### config.mk
export PLATFORM = asap7
export DESIGN_NAME = comp_nb_seq_flat
export DESIGN_NICKNAME = d
export VERILOG_FILES = /design/src/rtl/comp_nb_seq_if.sv /design/src/rtl/comp_nb_seq.sv /design/src/flat_wrapper.sv
export SDC_FILE = /design/constraint.sdc
export NUM_CORES = 1
export LEC_CHECK = 0
export ABC_AREA = 1
export BUFFER_PORTS_ARGS = -buffer_cell BUFx4_ASAP7_75t_R
export CAP_MARGIN = 20
export CORE_MARGIN = 1
export CORE_UTILIZATION = 51
export CORNER = TC
export DETAILED_ROUTE_END_ITERATION = 8
export GPL_ROUTABILITY_DRIVEN = 0
export PLACE_DENSITY = 0.78
export SYNTH_ARGS = -nofsm -noshare
export SYNTH_HDL_FRONTEND = slang
export SYNTH_SLANG_ARGS = --single-unit
### constraint.sdc
# times in ps, capacitances in fF
create_clock -name clk -period 289 [get_ports clk]
set_clock_uncertainty 20 [all_clocks]
set_input_delay 28.9 -clock clk [delete_from_list [all_inputs] [get_ports clk]]
set_output_delay 28.9 -clock clk [all_outputs]
set_load 2 [all_outputs]
### src/rtl/comp_nb_seq_if.sv
// Handshake and operand/result bundle for the digit-serial magnitude comparator.
interface comp_nb_seq_if #(
    parameter int unsigned WIDTH = 8
);
    logic             start;
    logic [WIDTH-1:0] a;
    logic [WIDTH-1:0] b;
    logic             signed_mode;
    logic             busy;
    logic             done;
    logic             aeb;
    logic             agb;
    logic             alb;

    modport master (
        output start, a, b, signed_mode,
        input  busy, done, aeb, agb, alb
    );

    modport slave (
        input  start, a, b, signed_mode,
        output busy, done, aeb, agb, alb
    );
endinterface

### src/rtl/comp_nb_seq.sv
// Digit-serial (MSB digit first) magnitude comparator, unsigned or two's complement.
// Optional macro COMP_EARLY_EXIT_EN: finish as soon as the first unequal digit is seen.
module comp_nb_seq #(
    parameter int unsigned WIDTH = 8,
    parameter int unsigned DIGIT = 1
) (
    input logic         clk,
    input logic         rst,
    comp_nb_seq_if.slave bus
);
    localparam int unsigned N     = WIDTH / DIGIT;
    localparam int unsigned IDX_W = (N > 1) ? $clog2(N) : 1;
    localparam logic [IDX_W-1:0] LAST_IDX = IDX_W'(N - 1);

    typedef enum logic [1:0] {
        IDLE = 2'd0,
        RUN  = 2'd1,
        DONE = 2'd2
    } state_t;

    state_t             state_q, state_d;
    logic [WIDTH-1:0]   a_q, a_d;
    logic [WIDTH-1:0]   b_q, b_d;
    logic [IDX_W-1:0]   idx_q, idx_d;
    logic               busy_q, busy_d;
    logic               done_q, done_d;
    logic               aeb_q, aeb_d;
    logic               agb_q, agb_d;
    logic               alb_q, alb_d;

    // Operands shift left each RUN cycle, so the digit under test is always the top one.
    logic [DIGIT-1:0]   a_dig, b_dig;
    logic               dig_ne, dig_gt;

    assign a_dig  = a_q[WIDTH-1 -: DIGIT];
    assign b_dig  = b_q[WIDTH-1 -: DIGIT];
    assign dig_ne = (a_dig != b_dig);
    assign dig_gt = (a_dig >  b_dig);

`ifndef COMP_EARLY_EXIT_EN
    logic dec_q, dec_d;
    logic gt_q,  gt_d;
    logic fin_dec, fin_gt;

    assign fin_dec = dec_q | dig_ne;
    assign fin_gt  = dec_q ? gt_q : dig_gt;
`endif

    // Next-state, datapath and output decode
    always_comb begin
        state_d = state_q;
        a_d     = a_q;
        b_d     = b_q;
        idx_d   = idx_q;
        aeb_d   = aeb_q;
        agb_d   = agb_q;
        alb_d   = alb_q;
`ifndef COMP_EARLY_EXIT_EN
        dec_d   = dec_q;
        gt_d    = gt_q;
`endif

        unique case (state_q)
            IDLE: begin
                if (bus.start) begin
                    // Flipping the sign bit maps two's complement onto offset binary.
                    a_d     = {bus.a[WIDTH-1] ^ bus.signed_mode, bus.a[WIDTH-2:0]};
                    b_d     = {bus.b[WIDTH-1] ^ bus.signed_mode, bus.b[WIDTH-2:0]};
                    idx_d   = '0;
`ifndef COMP_EARLY_EXIT_EN
                    dec_d   = 1'b0;
                    gt_d    = 1'b0;
`endif
                    state_d = RUN;
                end
            end

            RUN: begin
                a_d   = a_q << DIGIT;
                b_d   = b_q << DIGIT;
                idx_d = idx_q + IDX_W'(1);
`ifdef COMP_EARLY_EXIT_EN
                if (dig_ne) begin
                    aeb_d   = 1'b0;
                    agb_d   = dig_gt;
                    alb_d   = ~dig_gt;
                    state_d = DONE;
                end else if (idx_q == LAST_IDX) begin
                    aeb_d   = 1'b1;
                    agb_d   = 1'b0;
                    alb_d   = 1'b0;
                    state_d = DONE;
                end
`else
                if (!dec_q && dig_ne) begin
                    dec_d = 1'b1;
                    gt_d  = dig_gt;
                end
                if (idx_q == LAST_IDX) begin
                    aeb_d   = ~fin_dec;
                    agb_d   = fin_dec & fin_gt;
                    alb_d   = fin_dec & ~fin_gt;
                    state_d = DONE;
                end
`endif
            end

            DONE: begin
                state_d = IDLE;
            end

            default: begin
                state_d = IDLE;
            end
        endcase

        busy_d = (state_d == RUN);
        done_d = (state_d == DONE);
    end

    always_ff @(posedge clk or posedge rst) begin
        if (rst) begin
            state_q <= IDLE;
            a_q     <= '0;
            b_q     <= '0;
            idx_q   <= '0;
            busy_q  <= 1'b0;
            done_q  <= 1'b0;
            aeb_q   <= 1'b0;
            agb_q   <= 1'b0;
            alb_q   <= 1'b0;
        end else begin
            state_q <= state_d;
            a_q     <= a_d;
            b_q     <= b_d;
            idx_q   <= idx_d;
            busy_q  <= busy_d;
            done_q  <= done_d;
            aeb_q   <= aeb_d;
            agb_q   <= agb_d;
            alb_q   <= alb_d;
        end
    end

`ifndef COMP_EARLY_EXIT_EN
    // First-difference tracker for the constant-latency build
    always_ff @(posedge clk or posedge rst) begin
        if (rst) begin
            dec_q <= 1'b0;
            gt_q  <= 1'b0;
        end else begin
            dec_q <= dec_d;
            gt_q  <= gt_d;
        end
    end
`endif

    assign bus.busy = busy_q;
    assign bus.done = done_q;
    assign bus.aeb  = aeb_q;
    assign bus.agb  = agb_q;
    assign bus.alb  = alb_q;
endmodule
### src/flat_wrapper.sv
// flat-port wrapper written by rule: the top's interface ports become plain ports
module comp_nb_seq_flat 
#(
    parameter int unsigned WIDTH = 8,
    parameter int unsigned DIGIT = 1
)
  (clk, rst, bus_start, bus_a, bus_b, bus_signed_mode, bus_busy, bus_done, bus_aeb, bus_agb, bus_alb);
  comp_nb_seq_if #(.WIDTH(WIDTH)) bus_i ();
  input logic clk;
  input logic rst;
  input wire logic [$bits(bus_i.start)-1:0] bus_start;
  input wire logic [$bits(bus_i.a)-1:0] bus_a;
  input wire logic [$bits(bus_i.b)-1:0] bus_b;
  input wire logic [$bits(bus_i.signed_mode)-1:0] bus_signed_mode;
  output wire logic [$bits(bus_i.busy)-1:0] bus_busy;
  output wire logic [$bits(bus_i.done)-1:0] bus_done;
  output wire logic [$bits(bus_i.aeb)-1:0] bus_aeb;
  output wire logic [$bits(bus_i.agb)-1:0] bus_agb;
  output wire logic [$bits(bus_i.alb)-1:0] bus_alb;
  assign bus_i.start = bus_start;
  assign bus_i.a = bus_a;
  assign bus_i.b = bus_b;
  assign bus_i.signed_mode = bus_signed_mode;
  assign bus_busy = bus_i.busy;
  assign bus_done = bus_i.done;
  assign bus_aeb = bus_i.aeb;
  assign bus_agb = bus_i.agb;
  assign bus_alb = bus_i.alb;
  comp_nb_seq #(.WIDTH(WIDTH), .DIGIT(DIGIT)) u_core (.clk(clk), .rst(rst), .bus(bus_i));
endmodule
==> flow_summary.ini, run 1 <==
[clocking]
cts_max_level = 1
cts_sinks = 26
cts_buffers = 3
cts_tree = built
ctsHoldBuffers = 30
postCtsSetupBuffers = 0
clk_latency_ps = 52
cts_resized = 0
cts_buffer_depth = 2
clockRootBuffer = BUFx2
clk_pin_slew_ps = 46

[setup_path]
cp-start-kind = register
rrSetupSlack_ps = 33
cp.required_ps = 304
path_class = register to register
path_max_fanout = 14
worst-r2r-cell-count = 5
critical_path.endpoint_type = register
r2r-start = u_core.bus.busy$_DFF_PP0_
arrival_ps = 271
rr_endpoint = u_core.b_q[5]$_DFFE_PP0P_

[sta]
tns_ps = 0
finalSetupViolations = 0
finalWorstSetupSlack_ps = 32.7
worst_pin_slew_ps = 114
max_freq_mhz = 3900
rsz0062_at_grt = false
relSlewSlack_pct = 64.2
period_needed_ps = 256
hold_violations = 0
timing.final.crit_share_pct = 88.7
drv_slew = 0

[finish]
final_nets = 239
area_delta_synth_final_pct = 30.9
antennaDiodeCount = 0
layout-drive-gt1-share_pct = 37.6

[hold_path]
min_to = u_core.a_q[7]$_DFFE_PP0P_
min_from = bus_a[7]
hold_class = input pin to register
whs_path_depth = 4

[synthesis]
ys_types = 28
ys_warn_count = 1
synth_top_area_share_pct = 45.8
yosysTopAreaCell = DFFASRHQNx1
ys_seq_area_share_pct = 45.8
synthTopCellsByArea = DFFASRHQNx1 46%, OAI21x1 9.2%, NAND2x1 8.5%
syn_area_um2 = 21.5
synth_cells = 136
ys_ff_latch = 26
synth_area_per_cell_um2 = 0.158

[die]
dieArea_um2 = 72.1
die_y_um = 8.49
start_util_pct = 53.9
io_pins = 25
placementRows = 23
die_w_um = 8.49
coreArea_um2 = 39.9

[pwr]
seq_power_share_pct = 37.9
p_comb_share_pct = 53.6
p_leak_nw = 18.7
cellPowerDensity_nw_per_um2 = 19200
clockPowerShare_pct = 8.4
vdd_drop_max_uv = 6330
switchingPower_mw = 0.239
power.internal_mw = 0.301
swShare_pct = 44.2

[detailed_routing]
wl_per_cell_um = 1.41
first_pass_iters = 2
drc = 0
vias = 1500
viasPerCell = 5.68
routed_wl_um = 373
drt_iter0_markers = 40
final_antenna_net_count = 0

[grt]
overflow = 0
grt_pass1_wl_um = 643
grt_pass1_vias = 1539
grt_max_degree = 17
grt_usage_pct = 7.19

[place]
io_buffers = 24
hpwlAfterDp_um = 277
dp_slack_ps = 41.7

[run_status]
outcome = completed

[job]
drv_cap = 0
-- worst max path at each step --
stage / to / slack (ps) / from / cells after the start
after floorplan: u_core.a_q[1]$_DFFE_PP0P_ / 51 / u_core.bus.busy$_DFF_PP0_ / 6
after global placement: u_core.gt_q$_DFFE_PP0P_ / 45 / u_core.bus.done$_DFF_PP0_ / 5
after detailed placement: u_core.a_q[7]$_DFFE_PP0P_ / 42 / u_core.bus.done$_DFF_PP0_ / 4
after CTS: bus_done / 33 / u_core.bus.done$_DFF_PP0_ / 2
after global routing: bus_done / 27 / u_core.bus.done$_DFF_PP0_ / 2
final: u_core.b_q[5]$_DFFE_PP0P_ / 33 / u_core.bus.busy$_DFF_PP0_ / 5
-- power by group through the flow --
stage | sequential [mW] | clock [mW] | combinational (mW)
CTS | 0.205 | 0.0459 | 0.291
detailed placement | 0.209 | 0 | 0.283
global route | 0.207 | 0.0477 | 0.305
floorplan | 0.196 | 0 | 0.268
finish | 0.205 | 0.0456 | 0.290
global placement | 0.208 | 0 | 0.280
-- cells in the final DEF, fill, tap and decap left out, drive strengths merged --
cell type / Yosys / layout
OAI22: 2 / 2
AOI22: 7 / 7
OA21: 5 / 5
DFFASRHQN: 26 / 26
NOR2: 4 / 4
AND3: 2 / 2
AO22: 3 / 3
NAND2: 22 / 22
BUF: 6 / 62
OR2: 1 / 1
TIEHI: 1 / 26
INV: 20 / 21
AOI21: 2 / 2
OAI21: 17 / 17
OR3: 6 / 6
NAND3: 4 / 4
NOR3: 1 / 1
AO21: 3 / 3
XNOR2: 1 / 1
XOR2: 3 / 3
-- logic make-up after synthesis --
group                     count (synthesis)  synth area share, %
and+or+nand+nor                          40                 18.8
AOI/OAI and AO/OA                        39                 22.0
DFF                                      26                 45.8
buffers and inverters                    26                 10.2
xor gates and xnor gates                  4                 2.98
other                                     1                0.203
-- per-layer routing --
layer | GRT usage (%) | wire length, um | vias up | part of all wire [%]
M1 | - | - | 582 | -
M2 | 14.4 | 127 | 817 | 34
M3 | 16.1 | 198 | 84 | 53
M4 | 1.97 | 31 | 17 | 8.3
M5 | 2.44 | 14 | 0 | 3.8
M6 | 0 | 0 | 0 | 0
M7 | 0 | 0 | - | 0
-- metrics by stage --
step	instances	power (mW)	hold WS (ps)	cell area, um^2	util (%)
2_1_floorplan	161	0.465	12.9	22.6	-
3_3_place_gp	230	0.488	36.2	25.7	64.3
3_5_place_dp	230	0.492	36.8	25.7	64.3
4_1_cts	264	0.542	2.14	28.2	70.6
5_1_grt	264	0.560	1.90	28.2	70.6
6_report	264	0.540	1.87	28.2	70.6
-- worst max-delay path, cell delays in order (launching register included) --
cell and delay, ps:
DFFASRHQNx1 96, INVx4 21, OAI21x1 26, INVx4 25, OA21x2 34, NAND2x1 11
-- layout make-up --
| type | count | area [um^2] |
|---|---|---|
| Clock buffer | 3 | 0.219 |
| Clock inverter | 1 | 0.0729 |
| Fill cell | 199 | 11.8 |
| Inverter | 20 | 1.04 |
| Multi-Input combinational cell | 83 | 9.42 |
| Sequential cell | 26 | 9.86 |
| Tap cell | 46 | 1.34 |
| Tie cell | 26 | 1.14 |
| Timing Repair Buffer | 59 | 5.07 |
-- Yosys cell counts (all sizes together) --
| cell | n |
|---|---|
| AOI22 | 7 |
| XOR2 | 3 |
| NOR2 | 4 |
| OR3 | 6 |
| NAND2 | 22 |
| XNOR2 | 1 |
| BUF | 6 |
| NAND3 | 4 |
| OR2 | 1 |
| TIEHI | 1 |
| INV | 20 |
| AND3 | 2 |
| AOI21 | 2 |
| OAI21 | 17 |
| AO22 | 3 |
| DFFASRHQN | 26 |
| AO21 | 3 |
| OAI22 | 2 |
| NOR3 | 1 |
| OA21 | 5 |
-- state kept, by name, indices dropped and copies added (netlist names) --
| register | flops |
|---|---|
| u_core.bus.alb | 1 |
| u_core.bus.busy | 1 |
| u_core.b_q | 8 |
| u_core.bus.agb | 1 |
| u_core.dec_q | 1 |
| u_core.idx_q | 3 |
| u_core.gt_q | 1 |
| u_core.a_q | 8 |
| u_core.bus.aeb | 1 |
| u_core.bus.done | 1 |
Note: power is estimated with default switching activity, not from simulation.
==> run 2, diff against run 1 <==
- BUFFER_PORTS_ARGS: -buffer_cell BUFx4_ASAP7_75t_R -> -buffer_cell BUFx2_ASAP7_75t_R
==> run 2 against run 1 <==
- sequential power about the same
- hold slack improved by 0.27 ps
- sequential share of layout area about the same
- non-clock buffer count increased by 10
- clock power about the same
- largest power group unchanged
- highest routed layer unchanged
==> flow_summary.ini, run 2 (synthesis gave the netlist of run 1 again) <==
[die]
coreArea_um2 = 39.9
start_util_pct = 53.9
placementRows = 23
dieArea_um2 = 72.1
io_pins = 25
die_w_um = 8.49
die_y_um = 8.49

[finish]
layout-drive-gt1-share_pct = 40.4
fill_cells = 202
antennaDiodeCount = 0
final_nets = 249
final_cell_mix = 67 x BUFx2, 26 x DFFASRHQNx1, 26 x TIEHIx1, 21 x NAND2x1
finalNonFillerCells = 274
reg_top3 = u_core.a_q: 8 flops, u_core.b_q: 8 flops, u_core.idx_q: 3 flops
area_delta_synth_final_pct = 31.0
final_common_cell = BUFx2
final_util_pct = 70.6

[pwr]
p_comb_share_pct = 53.9
power.internal_mw = 0.302
clockPowerShare_pct = 8.4
swShare_pct = 44.5
switchingPower_mw = 0.242
power_mw = 0.544
vdd_drop_max_uv = 6530
seq_power_share_pct = 37.7
p_leak_nw = 18.2
cellPowerDensity_nw_per_um2 = 19300

[grt]
grt_pass1_wl_um = 649
grt_usage_pct = 7.22
grt_max_degree = 17
overflow = 0
grt_pass1_vias = 1550

[setup_path]
crit_cells = 5
path_max_fanout = 16
worst_path_largest_cell_delay_ps = 96
cp-start-kind = register
crit_path_cell_trace = AND3x1 > BUFx3 > AOI22x1 > BUFx2 > OAI21x1
arrival_ps = 277
critical_path.endpoint_type = register
path_class = register to register
critPathBufInv = 2
slowest_stage = DFFASRHQNx1
worst-r2r-cell-count = 5
cp.required_ps = 302
path_delay_family = flip-flops

[sta]
hold_violations = 0
period_needed_ps = 264
tns_ps = 0
max_freq_mhz = 3790
drv_slew = 0
timing.final.crit_share_pct = 91.4
rsz0062_at_grt = false
finalSetupViolations = 0
relSlewSlack_pct = 65.5
worst_pin_slew_ps = 110
whs_ps = 2.14

[clocking]
postCtsSetupBuffers = 0
cts_resized = 0
cts_max_level = 1
clk_latency_ps = 51
clk_pin_slew_ps = 46
cts_buffers = 3
clockRootBuffer = BUFx2
cts_sinks = 26
ctsHoldBuffers = 39
cts_buffer_depth = 2
cts_tree = built

[place]
io_buffers = 24
placed_cells = 230
hpwlAfterDp_um = 272

[detailed_routing]
routed_wl_um = 379
drt_iter0_markers = 23
vias = 1549
first_pass_iters = 2
final_antenna_net_count = 0
viasPerCell = 5.65
drc = 0
wl_per_cell_um = 1.38

[run_status]
outcome = completed

[hold_path]
hold_class = input pin to register
whs_path_depth = 5

[job]
drv_cap = 0
## run 2: cell types whose count changed in the layout (fill, tap and decap cells not counted)
cell / previous run / this run
BUFx4: 24 / 0
BUFx2: 33 / 67
## run 2: worst paths after layout
check                                           from  slack (ps)                         to
max                        u_core.bus.busy$_DFF_PP0_          25  u_core.a_q[5]$_DFFE_PP0P_
min                                         bus_a[1]           2  u_core.a_q[1]$_DFFE_PP0P_
max reg2reg                u_core.bus.busy$_DFF_PP0_          25  u_core.a_q[5]$_DFFE_PP0P_
min reg2reg                u_core.a_q[4]$_DFFE_PP0P_          34  u_core.a_q[4]$_DFFE_PP0P_
max in group asynchronous                        rst         159    u_core.gt_q$_DFFE_PP0P_
min in group asynchronous                        rst           8  u_core.b_q[0]$_DFFE_PP0P_
## run 2: metal layers
metal  wire (um)  GRT usage, %
M5            12          2.19
M2           127          14.6
M4            34          2.26
M7             0             0
M6             0             0
M3           205          16.0
## run 2: power groups by stage
stage | Combinational [mW] | Sequential [mW] | Clock (mW)
2_1_floorplan | 0.268 | 0.196 | 0
3_3_place_gp | 0.272 | 0.208 | 0
3_5_place_dp | 0.276 | 0.209 | 0
4_1_cts | 0.294 | 0.205 | 0.0459
5_1_grt | 0.308 | 0.208 | 0.0483
6_report | 0.294 | 0.205 | 0.0455
## run 2: final cells by class
class / count / area, um^2 / share of cell area, %
well taps: 46 / 1.34 / 4.76
flip-flops and latches: 26 / 9.86 / 35.0
clock inverters: 1 / 0.0729 / 0.259
clock buffers: 3 / 0.219 / 0.776
inverters: 20 / 1.04 / 3.67
multi-input cells: 83 / 9.42 / 33.4
repair buffers: 69 / 5.10 / 18.1
tie cells: 26 / 1.14 / 4.04
## run 2: metrics by stage
stage	worst slack, ps	area [um^2]
detailed placement	42.9	25.0
finish	25.0	28.2
global route	19.1	28.2
CTS	27.3	28.1
floorplan	51.4	22.6
global placement	46.6	25.0
## run 2: worst register-to-register path: stages (launching register included)
cell	delay, ps
DFFASRHQNx1	96
AND3x1	36
BUFx3	41
AOI22x1	20
BUFx2	26
OAI21x1	8
==> run 3, diff against run 2 <==
- BUFFER_PORTS_ARGS: -buffer_cell BUFx2_ASAP7_75t_R -> not set
- DONT_BUFFER_PORTS: not set -> 1
- PLACE_DENSITY: 0.78 -> 0.73
- REMOVE_ABC_BUFFERS: not set -> 1
==> run 3 against run 2 <==
- largest power group unchanged
- critical path depth rose by 1
- worst setup slack worse by 7.7 ps
- first-iteration DRC count increased by 26%
- largest cell class unchanged
- final area down 1.0%
- via count shrank 1.5%
- final cell count fell by 2.6%
- non-clock buffer count decreased by 7
- sequential share of layout area rose by 0.37 points
- maximum frequency fell by 2.8%
- sequential cell count did not move
- clock power rose by 21%
==> flow_summary.ini, run 3 (synthesis gave the netlist of run 1 again) <==
[pwr]
vdd_drop_max_uv = 6310
p_leak_nw = 18.8
cellPowerDensity_nw_per_um2 = 20900

[detailed_routing]
first_pass_iters = 4
wl_per_cell_um = 1.48
drt_iter0_markers = 29
vias = 1525
routed_wl_um = 396
final_antenna_net_count = 0
viasPerCell = 5.71
drc = 0

[die]
io_pins = 25
die_w_um = 8.49
start_util_pct = 53.9
dieArea_um2 = 72.1
placementRows = 23
coreArea_um2 = 39.9
die_y_um = 8.49

[grt]
grt_pass1_wl_um = 670
grt_pass1_vias = 1490
overflow = 0
grt_max_degree = 27
grt_usage_pct = 7.53

[hold_path]
whs_path_depth = 5
min_to = u_core.b_q[4]$_DFFE_PP0P_
min_from = bus_b[4]
hold_class = input pin to register

[setup_path]
worst-r2r-cell-count = 6
path_class = register to register
cp.required_ps = 307
cp-start-kind = register
r2r-start = u_core.bus.busy$_DFF_PP0_
critical_path.endpoint_type = register
rrSetupSlack_ps = 17
arrival_ps = 290
path_max_fanout = 14
rr_endpoint = u_core.b_q[2]$_DFFE_PP0P_

[sta]
finalSetupViolations = 0
rsz0062_at_grt = false
hold_violations = 0
max_freq_mhz = 3680
relSlewSlack_pct = 31.6
period_needed_ps = 272
worst_pin_slew_ps = 219
tns_ps = 0
whs_ps = 1.70
timing.final.crit_share_pct = 94.0
drv_slew = 0

[finish]
postLayoutCellArea_um2 = 27.9
final_nets = 242
final_util_pct = 69.9
layout-drive-gt1-share_pct = 38.5
reg_top3 = u_core.a_q: 8 flops, u_core.b_q: 8 flops, u_core.idx_q: 3 flops
area_delta_synth_final_pct = 29.7
antennaDiodeCount = 0
final_cell_mix = 60 x BUFx2, 26 x DFFASRHQNx1, 26 x TIEHIx1, 21 x NAND2x1
final_common_cell = BUFx2

[clocking]
cts_tree = built
clockRootBuffer = BUFx2
cts_max_level = 1
cts_buffers = 3
clk_latency_ps = 51
cts_buffer_depth = 2
clk_pin_slew_ps = 46
cts_sinks = 26

[place]
hpwlAfterDp_um = 258
place_area_um2 = 23.1
io_buffers = 0

[job]
drv_cap = 0

[run_status]
outcome = completed
==> run 3: power breakdown <==
| part | switching, mW | total (mW) | internal, mW |
|---|---|---|---|
| combinational | 0.174 | 0.323 | 0.148 |
| clock | 0.0328 | 0.0552 | 0.0224 |
| sequential | 0.0423 | 0.204 | 0.162 |
==> run 3: cell type report <==
type | instances | area (um^2)
fillers | 217 | 12.0
flip-flops and latches | 26 | 9.86
multi-input cells | 83 | 9.42
repair buffers | 62 | 4.71
well taps | 46 | 1.34
tie cells | 26 | 1.14
inverters | 20 | 1.04
clock buffers | 4 | 0.394
==> run 3: worst max-delay path by stage <==
stage / start / to / slack [ps] / cells past startpoint
after floorplan: u_core.bus.busy$_DFF_PP0_ / u_core.a_q[7]$_DFFE_PP0P_ / -2 / 3
after global routing: u_core.bus.busy$_DFF_PP0_ / u_core.b_q[3]$_DFFE_PP0P_ / 10 / 6
after detailed placement: u_core.bus.done$_DFF_PP0_ / u_core.gt_q$_DFFE_PP0P_ / 21 / 5
after CTS: u_core.bus.done$_DFF_PP0_ / u_core.b_q[1]$_DFFE_PP0P_ / 6 / 6
after global placement: u_core.bus.done$_DFF_PP0_ / u_core.gt_q$_DFFE_PP0P_ / 28 / 5
final: u_core.bus.busy$_DFF_PP0_ / u_core.b_q[2]$_DFFE_PP0P_ / 17 / 6
==> run 3: worst max-delay path, stage by stage, from the launching register on <==
cell	delay, ps
DFFASRHQNx1	96
INVx4	24
OAI21x1	26
INVx4	26
OA21x2	33
NAND2x1	11
BUFx2	18
==> run 3: layer usage <==
metal / global-route usage [%] / routed length (um)
M7: 0 / 0
M6: 0 / 0
M5: 2.69 / 17
M4: 2.44 / 35
M3: 15.6 / 206
M2: 16.1 / 136
==> run 3: through the flow <==
stage                     setup slack (ps)  cells  power [mW]
after floorplan                      -2.07    155       0.437
after global placement                27.7    204       0.466
final                                 17.3    267       0.582
after global routing                  9.99    267       0.605
after CTS                             5.79    264       0.578
after detailed placement              20.7    204       0.471
==> run 3: repair_timing <==
item,in CTS,in global routing
setup buffers,0,2
hold buffers,56,1
endpoints found under the hold margin,48,1
endpoints found under the setup margin,0,3
gates resized for setup,0,0
